$ cat src/rtl/page_qspi_arbiter_pkg.sv
// Shared constants, types and FSM encoding for the page/QSPI arbiter.
package page_qspi_arbiter_pkg;

  localparam int PAGE_INDEX_ADDRESS_SIZE = 4;
  localparam int PAGE_COUNT              = 2 ** PAGE_INDEX_ADDRESS_SIZE;
  localparam int PAGE_DATA_ADDRESS_SIZE  = 5;
  localparam int BUS_ADDR_W              = 24;
  localparam int WORD_COUNT_W            = 16;

  // Index field position inside the bus address
  localparam int PAGE_IDX_LSB = PAGE_DATA_ADDRESS_SIZE + 2;
  localparam int PAGE_IDX_MSB = PAGE_INDEX_ADDRESS_SIZE + PAGE_DATA_ADDRESS_SIZE + 1;

  // Arbiter FSM encoding
  localparam logic [1:0] ST_IDLE    = 2'b00;
  localparam logic [1:0] ST_GRANT   = 2'b01;
  localparam logic [1:0] ST_RELEASE = 2'b10;

  typedef logic [PAGE_COUNT-1:0]              page_vec_t;
  typedef logic [PAGE_INDEX_ADDRESS_SIZE-1:0] page_idx_t;

  function automatic page_vec_t onehot(input page_idx_t idx);
    return page_vec_t'(1) << idx;
  endfunction

endpackage

$ cat src/rtl/page_qspi_arbiter_if.sv
// Bundle between the page array / QSPI device side and the arbiter.
//
// Handshake: a page holds page_requestData or page_storeData high for as long
// as it wants the QSPI port. The arbiter answers with a one-hot
// pageLoading/pageFlushing that mirrors the owner's live request; the page
// drops its request to hand the port back, and must not assume a grant in
// the cycle its request first rises.
interface page_qspi_arbiter_if;
  import page_qspi_arbiter_pkg::*;

  logic                    automaticPaging;
  logic                    automaticPagingChanged;
  logic [BUS_ADDR_W-1:0]   busVirtualAddress;
  page_vec_t               page_requestData;
  page_vec_t               page_storeData;
  logic                    qspi_busy;
  logic                    qspi_wordComplete;
  page_vec_t               pageSelected;
  page_vec_t               pageLoading;
  page_vec_t               pageFlushing;
  logic                    owner_valid;
  page_idx_t               owner_index;
  logic [WORD_COUNT_W-1:0] word_count;
  logic [1:0]              dbg_state;
  page_idx_t               dbg_pointer;

  modport master (
    output automaticPaging, automaticPagingChanged, busVirtualAddress,
           page_requestData, page_storeData, qspi_busy, qspi_wordComplete,
    input  pageSelected, pageLoading, pageFlushing, owner_valid, owner_index,
           word_count, dbg_state, dbg_pointer
  );

  modport slave (
    input  automaticPaging, automaticPagingChanged, busVirtualAddress,
           page_requestData, page_storeData, qspi_busy, qspi_wordComplete,
    output pageSelected, pageLoading, pageFlushing, owner_valid, owner_index,
           word_count, dbg_state, dbg_pointer
  );

endinterface

$ cat src/rtl/page_qspi_arbiter_rr_priority_select.sv
// Round-robin picker: first set bit of i_req at or after i_ptr, wrapping.
module page_qspi_arbiter_rr_priority_select
  import page_qspi_arbiter_pkg::*;
(
  input  page_vec_t i_req,
  input  page_idx_t i_ptr,
  output logic      o_found,
  output page_idx_t o_index
);

  page_idx_t w_idx;

  // Walk outward from the pointer; the index width makes the wrap free
  always_comb begin
    o_found = 1'b0;
    o_index = '0;
    w_idx   = '0;
    for (int k = 0; k < PAGE_COUNT; k++) begin
      w_idx = i_ptr + page_idx_t'(k);
      if (!o_found && i_req[w_idx]) begin
        o_found = 1'b1;
        o_index = w_idx;
      end
    end
  end

endmodule

$ cat src/rtl/page_qspi_arbiter.sv
// Page/QSPI arbiter: grants the single QSPI port to one page at a time and
// decodes the bus address into a one-hot page select.
// Optional macro PAGE_ARBITER_FLUSH_PRIORITY_EN: pending flushes win over
// loads in IDLE (still round-robin among flushers).
module page_qspi_arbiter
  import page_qspi_arbiter_pkg::*;
(
  input logic                clk,
  input logic                rst,
  page_qspi_arbiter_if.slave bus
);

  logic [1:0]              r_state;
  page_idx_t               r_ptr;
  page_idx_t               r_owner;
  logic                    r_valid;
  logic [WORD_COUNT_W-1:0] r_count;

  page_vec_t w_req;
  logic      w_found;
  page_idx_t w_index;
  logic      w_in_grant;
  logic      w_unused;

  assign w_req      = bus.page_requestData | bus.page_storeData;
  assign w_in_grant = (r_state == ST_GRANT);

  // Mode select does not alter decode; address bits outside the index field are ignored
  assign w_unused = ^{bus.automaticPaging,
                      bus.busVirtualAddress[BUS_ADDR_W-1:PAGE_IDX_MSB+1],
                      bus.busVirtualAddress[PAGE_IDX_LSB-1:0]};

`ifdef PAGE_ARBITER_FLUSH_PRIORITY_EN
  logic      w_flush_found;
  page_idx_t w_flush_index;
  logic      w_all_found;
  page_idx_t w_all_index;

  page_qspi_arbiter_rr_priority_select u_sel_flush (
    .i_req   (bus.page_storeData),
    .i_ptr   (r_ptr),
    .o_found (w_flush_found),
    .o_index (w_flush_index)
  );

  page_qspi_arbiter_rr_priority_select u_sel_all (
    .i_req   (w_req),
    .i_ptr   (r_ptr),
    .o_found (w_all_found),
    .o_index (w_all_index)
  );

  assign w_found = w_flush_found | w_all_found;
  assign w_index = w_flush_found ? w_flush_index : w_all_index;
`else
  page_qspi_arbiter_rr_priority_select u_sel_all (
    .i_req   (w_req),
    .i_ptr   (r_ptr),
    .o_found (w_found),
    .o_index (w_index)
  );
`endif

  assign bus.pageSelected = onehot(bus.busVirtualAddress[PAGE_IDX_MSB:PAGE_IDX_LSB]);

  // Grant type tracks the owner's live request so load<->flush switches keep the port
  assign bus.pageLoading  = (w_in_grant && bus.page_requestData[r_owner]) ? onehot(r_owner) : '0;
  assign bus.pageFlushing = (w_in_grant && bus.page_storeData[r_owner])   ? onehot(r_owner) : '0;

  assign bus.owner_valid = r_valid;
  assign bus.owner_index = r_owner;
  assign bus.word_count  = r_count;
  assign bus.dbg_state   = r_state;
  assign bus.dbg_pointer = r_ptr;

  // Arbitration FSM: IDLE picks, GRANT counts words, RELEASE advances the pointer
  always_ff @(posedge clk or posedge rst) begin
    if (rst) begin
      r_state <= ST_IDLE;
      r_ptr   <= '0;
      r_owner <= '0;
      r_valid <= 1'b0;
      r_count <= '0;
    end else begin
      case (r_state)
        ST_IDLE: begin
          if (w_found && !bus.qspi_busy) begin
            r_owner <= w_index;
            r_valid <= 1'b1;
            r_state <= ST_GRANT;
          end
        end
        ST_GRANT: begin
          if (bus.qspi_wordComplete && (r_count != '1))
            r_count <= r_count + 1'b1;
          if (!w_req[r_owner] || bus.automaticPagingChanged) begin
            r_valid <= 1'b0;
            r_state <= ST_RELEASE;
          end
        end
        ST_RELEASE: begin
          r_ptr   <= r_owner + 1'b1;
          r_count <= '0;
          r_state <= ST_IDLE;
        end
        default: begin
          r_valid <= 1'b0;
          r_state <= ST_IDLE;
        end
      endcase
    end
  end

endmodule

$ cat src/flat_wrapper.sv
// flat-port wrapper written by rule: the top's interface ports become plain ports
module page_qspi_arbiter_flat import page_qspi_arbiter_pkg::*;
  (clk, rst, bus_automaticPaging, bus_automaticPagingChanged, bus_busVirtualAddress, bus_page_requestData, bus_page_storeData, bus_qspi_busy, bus_qspi_wordComplete, bus_pageSelected, bus_pageLoading, bus_pageFlushing, bus_owner_valid, bus_owner_index, bus_word_count, bus_dbg_state, bus_dbg_pointer);
  page_qspi_arbiter_if bus_i ();
  input logic clk;
  input logic rst;
  input wire logic [$bits(bus_i.automaticPaging)-1:0] bus_automaticPaging;
  input wire logic [$bits(bus_i.automaticPagingChanged)-1:0] bus_automaticPagingChanged;
  input wire logic [$bits(bus_i.busVirtualAddress)-1:0] bus_busVirtualAddress;
  input wire logic [$bits(bus_i.page_requestData)-1:0] bus_page_requestData;
  input wire logic [$bits(bus_i.page_storeData)-1:0] bus_page_storeData;
  input wire logic [$bits(bus_i.qspi_busy)-1:0] bus_qspi_busy;
  input wire logic [$bits(bus_i.qspi_wordComplete)-1:0] bus_qspi_wordComplete;
  output wire logic [$bits(bus_i.pageSelected)-1:0] bus_pageSelected;
  output wire logic [$bits(bus_i.pageLoading)-1:0] bus_pageLoading;
  output wire logic [$bits(bus_i.pageFlushing)-1:0] bus_pageFlushing;
  output wire logic [$bits(bus_i.owner_valid)-1:0] bus_owner_valid;
  output wire logic [$bits(bus_i.owner_index)-1:0] bus_owner_index;
  output wire logic [$bits(bus_i.word_count)-1:0] bus_word_count;
  output wire logic [$bits(bus_i.dbg_state)-1:0] bus_dbg_state;
  output wire logic [$bits(bus_i.dbg_pointer)-1:0] bus_dbg_pointer;
  assign bus_i.automaticPaging = bus_automaticPaging;
  assign bus_i.automaticPagingChanged = bus_automaticPagingChanged;
  assign bus_i.busVirtualAddress = bus_busVirtualAddress;
  assign bus_i.page_requestData = bus_page_requestData;
  assign bus_i.page_storeData = bus_page_storeData;
  assign bus_i.qspi_busy = bus_qspi_busy;
  assign bus_i.qspi_wordComplete = bus_qspi_wordComplete;
  assign bus_pageSelected = bus_i.pageSelected;
  assign bus_pageLoading = bus_i.pageLoading;
  assign bus_pageFlushing = bus_i.pageFlushing;
  assign bus_owner_valid = bus_i.owner_valid;
  assign bus_owner_index = bus_i.owner_index;
  assign bus_word_count = bus_i.word_count;
  assign bus_dbg_state = bus_i.dbg_state;
  assign bus_dbg_pointer = bus_i.dbg_pointer;
  page_qspi_arbiter u_core (.clk(clk), .rst(rst), .bus(bus_i));
endmodule
$ cat config.mk
export PLATFORM = asap7
export DESIGN_NAME = page_qspi_arbiter_flat
export DESIGN_NICKNAME = d
export VERILOG_FILES = /design/src/rtl/page_qspi_arbiter_pkg.sv /design/src/rtl/page_qspi_arbiter_if.sv /design/src/rtl/page_qspi_arbiter_rr_priority_select.sv /design/src/rtl/page_qspi_arbiter.sv /design/src/flat_wrapper.sv
export SDC_FILE = /design/constraint.sdc
export NUM_CORES = 1
export LEC_CHECK = 0
export ABC_CLOCK_PERIOD_IN_PS = 1100
export BUFFER_PORTS_ARGS = -buffer_cell BUFx2_ASAP7_75t_R
export CORE_MARGIN = 2.5
export CORE_UTILIZATION = 40
export CORNER = TC
export CTS_BUF_LIST = BUFx8_ASAP7_75t_R
export CTS_CLUSTER_SIZE = 12
export DETAILED_ROUTE_END_ITERATION = 8
export GPL_ROUTABILITY_DRIVEN = 0
export HOLD_SLACK_MARGIN = 3.0
export PLACE_DENSITY_LB_ADDON = 0.3
export SYNTH_ARGS = -nofsm -noshare
export SYNTH_HDL_FRONTEND = slang
export SYNTH_SLANG_ARGS = --single-unit
$ cat constraint.sdc
# times in ps, capacitances in fF
create_clock -name clk -period 1100 [get_ports clk]
set_input_delay 0 -clock clk [delete_from_list [all_inputs] [get_ports clk]]
set_output_delay 0 -clock clk [all_outputs]
set_load 10 [all_outputs]
==> results_dict.tcl, run 1 <==
set metrics [dict create \
    crit_chain "BUFx3 > OR3x1 > NAND2x1 > OA21x2 > AOI211x1 > OR4x1 > OR4x1 > OR3x2 > OA21x2 > OA211x2 > AOI22x1" \
    htree_num_levels 1 \
    fin_setup_tns_ps 0 \
    avgRoutedWirePerCell_um 2.55 \
    place.detailed.hpwl_um 1720 \
    syn_area_um2 68.6 \
    stdcell_count 829 \
    num-nets-final 798 \
    clockBufferDepth 2 \
    grt_use_total_pct 7.52 \
    drt_iter0_drc 244 \
    synth_top_flop_cell "DFFASRHQNx1" \
    dp.cells 822 \
    route.vias.total 6537 \
    critPathKind "flop to flop" \
    setup_viol 0 \
    power_uw 582 \
    cts_tree "done" \
    first_pass_iters 4 \
    grt_pass1_wl_um 3210 \
    start_util_pct 41.5 \
    cp_slowest_cell "OR3x1" \
    synthDistinctLibCells 39 \
    tightestPinTransition_ps 231 \
    hold_viol_final 0 \
    design.die.area_um2 327 \
    io-pin-count 137 \
    fin_worst_skew_ps 2.83 \
    rows 47 \
    timing.critical_path.from "u_core.bus.dbg_pointer[0]" \
    port_buffers 115 \
    cts_buffers 3 \
    drive_gt1_share_pct 38.2 \
    final.min_clock_period_ps 720 \
    final_common_cell "BUFx2" \
    grt_pass1_vias 5882 \
    clk_pin_slew_ps 19 \
    critPathMaxStageDelay_ps 82 \
    hold_path.class "primary input to asynchronous set/reset pin" \
    fmax_mhz 1390 \
    post-route-period-util_pct 65.5 \
    post_cts_resized 0 \
    max_cap_viol_count 0 \
    die_w_um 18.1 \
    layout_common_cells "118 x BUFx2, 70 x OR3x1, 61 x NOR2x1" \
    n_antenna_cell 0 \
    synth_top_cell_by_area "DFFASRHQNx1" \
    cts_root_buf "BUFx8" \
    coreArea_um2 165 \
    rsz0062_at_grt "false" \
    synth-seq-cells 27 \
    total_leakage_power_uw 0.0605 \
    viasPerCell 7.89 \
    routed_wl_um 2110 \
    powerDensity_nw_per_um2 7390 \
    yosys-top-cells-area "DFFASRHQNx1 15%, OR3x1 8.9%, NOR2x1 7.8%, AO21x1 5.4%, OA21x2 4.6%" \
    rr_startpoint "u_core.bus.dbg_pointer[0]" \
    synth-seq-area-share_pct 14.9 \
    grt_max_degree 52 \
    worstPathArrival_ps 747 \
    grt_overflow 0 \
    ys_warn_count 1 \
    start_kind "flop" \
    slew_viol_final 0 \
    outcome "completed" \
    cts.sinks 27 \
    crit_required_ps 1127 \
    drt_drc_violations_left 0 \
    synthCells 623 \
    syn_avg_cell_area_um2 0.110 \
    synthArstFlopShare_pct 100 \
    yosys.area.top_type_share_pct 14.9 \
    worstPathMaxFanout 51 \
    ir_worst_vdd_v 0.00180 \
    ant_nets 0 \
    relSlewSlack_pct 27.8 \
    endpoint_kind "flop" \
    die_y_um 18.1 \
    clock_latency_ps 47 \
    area_delta_synth_final_pct 14.8 \
]
==> synthesized netlist by cell type, types with 3 or more instances <==
cell type / count
OR3x1: 70
NOR2x1: 61
INVx1: 46
AO21x1: 42
OR2x2: 35
BUFx2: 34
AND2x2: 33
NAND2x1: 33
OA21x2: 31
AND3x1: 29
DFFASRHQNx1: 27
OA211x2: 24
AND4x1: 22
AO221x1: 21
OR4x1: 18
XNOR2x2: 17
OAI21x1: 14
AOI21x1: 13
NOR3x1: 11
OA31x2: 5
AOI211x1: 4
AOI22x1: 4
OAI22x1: 4
BUFx3: 3
OA33x2: 3
==> per-layer routing <==
| layer | vias to the layer above | global-route usage [%] | routed length, um |
|---|---|---|---|
| M4 | 70 | 4.95 | 350 |
| M2 | 3517 | 16.0 | 719 |
| M6 | 0 | 0 | 0 |
| M1 | 2461 | - | - |
| M5 | 0 | 1.68 | 80 |
| M3 | 489 | 14.2 | 962 |
| M7 | - | 0 | 0 |
==> layout make-up <==
type	instances	area, um2
inverters	46	2.01
tie cells	27	1.18
clock buffers	3	0.525
well taps	94	2.74
multi-input cells	510	53.1
fillers	894	86.4
flip-flops and latches	27	10.2
clock inverters	1	0.0583
repair buffers	121	8.86
==> flip-flops by register name, summed over array words and instances, names as in the netlist <==
register,cells
u_core.bus.word_count,16
u_core.bus.owner_valid,1
u_core.bus.owner_index,4
u_core.bus.dbg_state,2
u_core.bus.dbg_pointer,4
==> final timing paths <==
kind,end,slack (ps),cells past startpoint
setup / recovery,u_core.bus.owner_index[2],380,11
hold / removal,u_core.bus.word_count[8],5,2
setup reg to reg,u_core.bus.owner_index[2],380,11
hold reg to reg,u_core.bus.owner_valid,72,2
max in group asynchronous,u_core.bus.word_count[1],1052,2
min in group clk,u_core.bus.word_count[15],12,4
==> stage by stage <==
step           hold WS [ps]  setup slack, ps  cell area, um2  util (%)
2_1_floorplan          24.3              573            69.7         -
3_3_place_gp           45.0              407            78.0      47.2
3_5_place_dp           45.5              399            78.0      47.2
4_1_cts                9.91              396            78.8      47.7
5_1_grt                11.5              364            78.8      47.7
6_report               4.74              380            78.8      47.7
==> kinds of logic (layout without fill, tap and decap cells) <==
kind of cell,count (synthesis),in the layout,share of synthesized area (%)
AND/OR/NAND/NOR,315,315,42.3
AO/OA/AOI/OAI,176,176,30.7
buffers and inverters,85,171,7.53
flip-flops,27,27,14.9
XOR/XNOR,19,19,4.44
other,1,27,0.0638
==> what timing repair did <==
action / in CTS / in global routing
endpoints found under the hold margin: 6 / 0
endpoints found under the setup margin: 0 / 0
setup buffers: 0 / 0
hold buffers: 3 / 0
==> power by group <==
part	internal [uW]	switching (uW)	total, uW
logic	214	300	514
clock network	9.58	9.02	18.6
registers	32.6	16.9	49.5
total	256	326	582
==> worst max-delay path, delay by kind of cell, from the launching register on <==
kind	cells	cell delay (ps)
flip-flops	1	79
AO/OA/AOI/OAI	5	178
buffers and inverters	1	65
AND/OR/NAND/NOR	5	348
Note: power is estimated with default switching activity, not from simulation.
==> inputs of run 2 (changes only) <==
--- a/config.mk
+++ b/config.mk
@@ -5,7 +5,7 @@
 export SDC_FILE = /design/constraint.sdc
 export NUM_CORES = 1
 export LEC_CHECK = 0
-export ABC_CLOCK_PERIOD_IN_PS = 1100
+export ABC_CLOCK_PERIOD_IN_PS = 660
 export BUFFER_PORTS_ARGS = -buffer_cell BUFx2_ASAP7_75t_R
 export CORE_MARGIN = 2.5
 export CORE_UTILIZATION = 40
==> constraint.sdc (replaced) <==
# times in ps, capacitances in fF
create_clock -name clk -period 660 [get_ports clk]
set_input_delay 0 -clock clk [delete_from_list [all_inputs] [get_ports clk]]
set_output_delay 0 -clock clk [all_outputs]
set_load 10 [all_outputs]
==> run 2 against run 1 <==
- combinational power up 70%
- largest power group unchanged
- non-clock buffer count up 5
- first-iteration DRC count down 22%
- clock power up 65%
- fmax up 17%
- sequential share of layout area down 0.091 points
- via count up 1.5%
- highest routed layer unchanged
==> results_dict.tcl, run 2 (synthesis results as in run 1) <==
set metrics [dict create \
    outcome "completed" \
    worstPathMaxFanout 11 \
    die_y_um 18.1 \
    tightestPinTransition_ps 231 \
    cts_buffers 3 \
    timing.critical_path.from "u_core.bus.dbg_pointer[0]" \
    rows 47 \
    fin_worst_skew_ps 3.09 \
    die_w_um 18.1 \
    io-pin-count 137 \
    cp_slowest_cell "DFFASRHQNx1" \
    layout_common_cells "117 x BUFx2, 70 x OR3x1, 61 x NOR2x1" \
    grt_overflow 0 \
    clockBufferDepth 2 \
    port_buffers 115 \
    ant_nets 0 \
    final.min_clock_period_ps 618 \
    max_cap_viol_count 0 \
    ir_worst_vdd_v 0.00308 \
    hold_ws_ps 4.72 \
    rsz0062_at_grt "false" \
    num-nets-final 803 \
    critPathMaxStageDelay_ps 98 \
    crit_chain "OR3x1 > NAND2x1 > OA21x2 > AOI211x1 > OR4x1 > OR4x1 > OR3x2 > OA21x2 > OA211x2 > AOI22x1" \
    endpoint_kind "flop" \
    clk_pin_slew_ps 19 \
    place.detailed.hpwl_um 1760 \
    rr_startpoint "u_core.bus.dbg_pointer[0]" \
    n_antenna_cell 0 \
    routed_wl_um 2120 \
    largest_reg_flops 16 \
    drive_gt1_share_pct 38.5 \
    htree_num_levels 1 \
    cts_root_buf "BUFx8" \
    stdcell_count 834 \
    worstHoldStart "bus_qspi_busy" \
    cts.sinks 27 \
    avgRoutedWirePerCell_um 2.54 \
    drt_iter0_drc 191 \
    worstPathArrival_ps 642 \
    fin_setup_tns_ps 0 \
    cts_tree "done" \
    nFillCells 888 \
    slew_viol_final 0 \
    start_util_pct 41.5 \
    powerDensity_nw_per_um2 12300 \
    grt_max_degree 29 \
    multiInputGateArea_um2 53.1 \
    hold_path.class "primary input to flop" \
    design.die.area_um2 327 \
    area_delta_synth_final_pct 15.6 \
    fmax_mhz 1620 \
    setup_viol 0 \
    place_ws_ps 54.3 \
    viasPerCell 7.96 \
    start_kind "flop" \
    seqCellArea_um2 10.2 \
    total_leakage_power_uw 0.0614 \
    coreArea_um2 165 \
    post-cts-setup-buffers 0 \
    final_common_cell "BUFx2" \
    drt_drc_violations_left 0 \
    post-route-period-util_pct 93.6 \
    hold_viol_final 0 \
    grt_use_total_pct 7.51 \
    first_pass_iters 4 \
    crit_required_ps 684 \
    grt_pass1_wl_um 3180 \
    relSlewSlack_pct 27.8 \
    layout_setup_ws_ps 42.3 \
    clock_latency_ps 47 \
    route.vias.total 6635 \
    dp.cells 828 \
    grt_pass1_vias 5918 \
    critPathKind "flop to flop" \
]
-- run 2: critical path: cells and delay by family (launching register included) --
family	cells	cell delay, ps
AO/OA/AOI/OAI	5	181
flip-flops	1	98
AND/OR/NAND/NOR	5	310
-- run 2: final cells by class --
type,count,share of cell area [%]
Multi-Input combinational cell,510,67.0
Sequential cell,27,12.9
Timing Repair Buffer,126,11.9
Tap cell,94,3.46
Inverter,46,2.54
Tie cell,27,1.49
Clock buffer,3,0.662
Clock inverter,1,0.0551
-- run 2: path summary, 6_finish.rpt --
| check | end | slack, ps | cells after the start |
|---|---|---|---|
| min in group asynchronous | u_core.bus.word_count[9] | 10 | 2 |
| setup reg to reg | u_core.bus.owner_index[2] | 42 | 10 |
| hold / removal | u_core.bus.owner_index[2] | 5 | 5 |
| setup / recovery | u_core.bus.owner_index[2] | 42 | 10 |
| max in group asynchronous | u_core.bus.dbg_pointer[0] | 614 | 2 |
| hold reg to reg | u_core.bus.owner_valid | 72 | 2 |
-- run 2: through the flow --
| step | total power, uW | instance area (um2) | util, % |
|---|---|---|---|
| after floorplan | 840 | 69.7 | - |
| after global placement | 932 | 78.6 | 47.6 |
| after detailed placement | 941 | 78.6 | 47.6 |
| after CTS | 972 | 79.3 | 48.0 |
| after global routing | 1020 | 79.3 | 48.0 |
| final | 979 | 79.3 | 48.0 |
-- run 2: metal layers --
layer,track usage [%],part of all wire [%],vias to the layer above,routed length [um]
M3,14.4,45,551,957
M1,-,-,2471,-
M7,0,0,-,0
M2,15.8,33,3554,705
M5,1.52,3.5,0,74
M4,4.96,18,59,382
M6,0,0,0,0
-- run 2: timing repair --
| item | in CTS | in global routing |
|---|---|---|
| hold endpoints to repair | 4 | 0 |
| hold buffers | 2 | 0 |
| gates resized for setup | 0 | 0 |
-- run 2: power by group --
part	switching [uW]	internal [uW]
clock	14.7	15.9
combinational	509	363
sequential	21.9	54.2
total	546	433
==> inputs of run 3 (changes only) <==
--- a/config.mk
+++ b/config.mk
@@ -8,7 +8,7 @@
 export ABC_CLOCK_PERIOD_IN_PS = 660
 export BUFFER_PORTS_ARGS = -buffer_cell BUFx2_ASAP7_75t_R
 export CORE_MARGIN = 2.5
-export CORE_UTILIZATION = 40
+export CORE_UTILIZATION = 50
 export CORNER = TC
 export CTS_BUF_LIST = BUFx8_ASAP7_75t_R
 export CTS_CLUSTER_SIZE = 12
@@ -16,6 +16,7 @@
 export GPL_ROUTABILITY_DRIVEN = 0
 export HOLD_SLACK_MARGIN = 3.0
 export PLACE_DENSITY_LB_ADDON = 0.3
+export SKIP_LAST_GASP = 1
 export SYNTH_ARGS = -nofsm -noshare
 export SYNTH_HDL_FRONTEND = slang
 export SYNTH_SLANG_ARGS = --single-unit
==> run 3 against run 2 <==
- cell area is 0.68% lower
- critical path type unchanged
- hold slack better by 1.9 ps
- sequential cell count stayed put
- largest cell class unchanged
- highest routed layer unchanged
==> results_dict.tcl, run 3 (synthesis results as in run 1) <==
set metrics [dict create \
    outcome "completed" \
    hold_path.class "primary input to asynchronous set/reset pin" \
    rr_startpoint "u_core.bus.dbg_pointer[0]" \
    relSlewSlack_pct 29.1 \
    ir_worst_vdd_v 0.00301 \
    drt_iter0_drc 277 \
    setup_viol 0 \
    final_util_pct 59.6 \
    grt_pass1_wl_um 3070 \
    pwr-share-seq_pct 8.5 \
    post-route-period-util_pct 95.9 \
    rows 42 \
    grt_overflow 0 \
    coreArea_um2 132 \
    r2r_end "u_core.bus.owner_index[2]" \
    htree_num_levels 1 \
    power.internal_uw 430 \
    hold_viol_final 0 \
    n_antenna_cell 0 \
    cts_buffers 3 \
    layout_setup_ws_ps 26.9 \
    num-nets-final 801 \
    switchingPower_uw 544 \
    area_delta_synth_final_pct 14.9 \
    final.min_clock_period_ps 633 \
    m2_usage_pct 16.6 \
    fmax_mhz 1580 \
    worstPathMaxFanout 13 \
    clockBufferDepth 2 \
    design.die.area_um2 279 \
    port_buffers 115 \
    powerDensity_nw_per_um2 12400 \
    fin_worst_skew_ps 4.09 \
    die_w_um 16.7 \
    grt_pass1_vias 5849 \
    slew_viol_final 0 \
    rsz0062_at_grt "false" \
    grt_max_degree 38 \
    first_pass_iters 5 \
    endpoint_kind "flop" \
    clock_latency_ps 48 \
    switching_share_pct 55.8 \
    stdcell_count 822 \
    avgRoutedWirePerCell_um 2.49 \
    place.detailed.hpwl_um 1680 \
    rr_worst_depth 10 \
    largest_reg_flops 16 \
    drt_drc_violations_left 0 \
    use_m3_pct 16.6 \
    start_kind "flop" \
    clk_pin_slew_ps 21 \
    final_common_cell "BUFx2" \
    die_y_um 16.7 \
    tightestPinTransition_ps 227 \
    place_ws_ps 40.0 \
    worstPathArrival_ps 659 \
    drive_gt1_share_pct 38.3 \
    dp.cells 815 \
    max_cap_viol_count 0 \
    cts.sinks 27 \
    cts_root_buf "BUFx8" \
    combPwrFrac_pct 88.4 \
    p_clk_share_pct 3.1 \
    route.vias.total 6725 \
    post_cts_resized 0 \
    viasPerCell 8.18 \
    io-pin-count 137 \
    layout_common_cells "118 x BUFx2, 70 x OR3x1, 61 x NOR2x1" \
    reg2reg_slack_ps 27 \
    grt_use_total_pct 8.32 \
    cts_tree "done" \
    fin_setup_tns_ps 0 \
    ant_nets 0 \
    start_util_pct 51.9 \
    use_m4_pct 5.05 \
    total_leakage_power_uw 0.0609 \
    crit_required_ps 686 \
    top_usage_layer "M2" \
    routed_wl_um 2050 \
    critPathKind "flop to flop" \
]
==> run 3: worst max-delay path, stage by stage (launching register included) <==
cell         delay [ps]
DFFASRHQNx1          90
OR3x1                71
NAND2x1              76
OA21x2               45
AOI211x1             40
OR4x1                50
OR4x1                77
OR3x2                63
OA21x2               37
OA211x2              41
AOI22x1              15
==> run 3: final cells by class <==
| type | count | area [um2] |
|---|---|---|
| clock buffer | 3 | 0.525 |
| clock inverter | 1 | 0.0437 |
| fill | 713 | 53.5 |
| inverter | 46 | 2.01 |
| multi-input combinational | 510 | 53.1 |
| sequential | 27 | 10.2 |
| tap | 84 | 2.45 |
| tie | 27 | 1.18 |
| timing repair buffer | 124 | 9.19 |
==> run 3: through the flow <==
step                area [um2]  total power, uW  hold WS (ps)
global placement          78.0              923          44.9
detailed placement        78.0              933          45.2
floorplan                 69.7              840          24.3
finish                    78.8              974          6.62
CTS                       78.8              965          10.2
global route              78.8             1010          10.7
==> run 3: how the worst max path moves through the flow <==
| stage | startpoint | to | slack (ps) | cells after the start |
|---|---|---|---|---|
| 2_1_floorplan | u_core.bus.dbg_pointer[3] | u_core.bus.owner_index[1] | 133 | 11 |
| 3_3_place_gp | u_core.bus.dbg_pointer[0] | u_core.bus.owner_index[2] | 47 | 10 |
| 3_5_place_dp | u_core.bus.dbg_pointer[0] | u_core.bus.owner_index[2] | 40 | 10 |
| 4_1_cts | u_core.bus.dbg_pointer[0] | u_core.bus.owner_index[2] | 35 | 10 |
| 5_1_grt | u_core.bus.dbg_pointer[0] | u_core.bus.owner_index[2] | 10 | 10 |
| 6_report | u_core.bus.dbg_pointer[0] | u_core.bus.owner_index[2] | 27 | 10 |
==> run 3: timing repair <==
item | in CTS | in global routing
hold buffers | 3 | 0
setup buffers | 0 | 0
endpoints found under the hold margin | 6 | 0
==> run 3: per-layer routing <==
metal  vias to the layer above  wire length (um)
M1                        2467                 -
M2                        3554               616
M3                         629               960
M4                          75               378
M5                           0                91
M6                           0                 0
M7                           -                 0
==> run 3: power groups by stage <==
| stage | registers (uW) | clock network (uW) | logic [uW] |
|---|---|---|---|
| after detailed placement | 82.9 | 0 | 850 |
| after CTS | 81.9 | 31.0 | 852 |
| after floorplan | 64.3 | 0 | 776 |
| after global placement | 82.3 | 0 | 841 |
| after global routing | 83.6 | 32.2 | 890 |
| final | 82.5 | 30.5 | 861 |
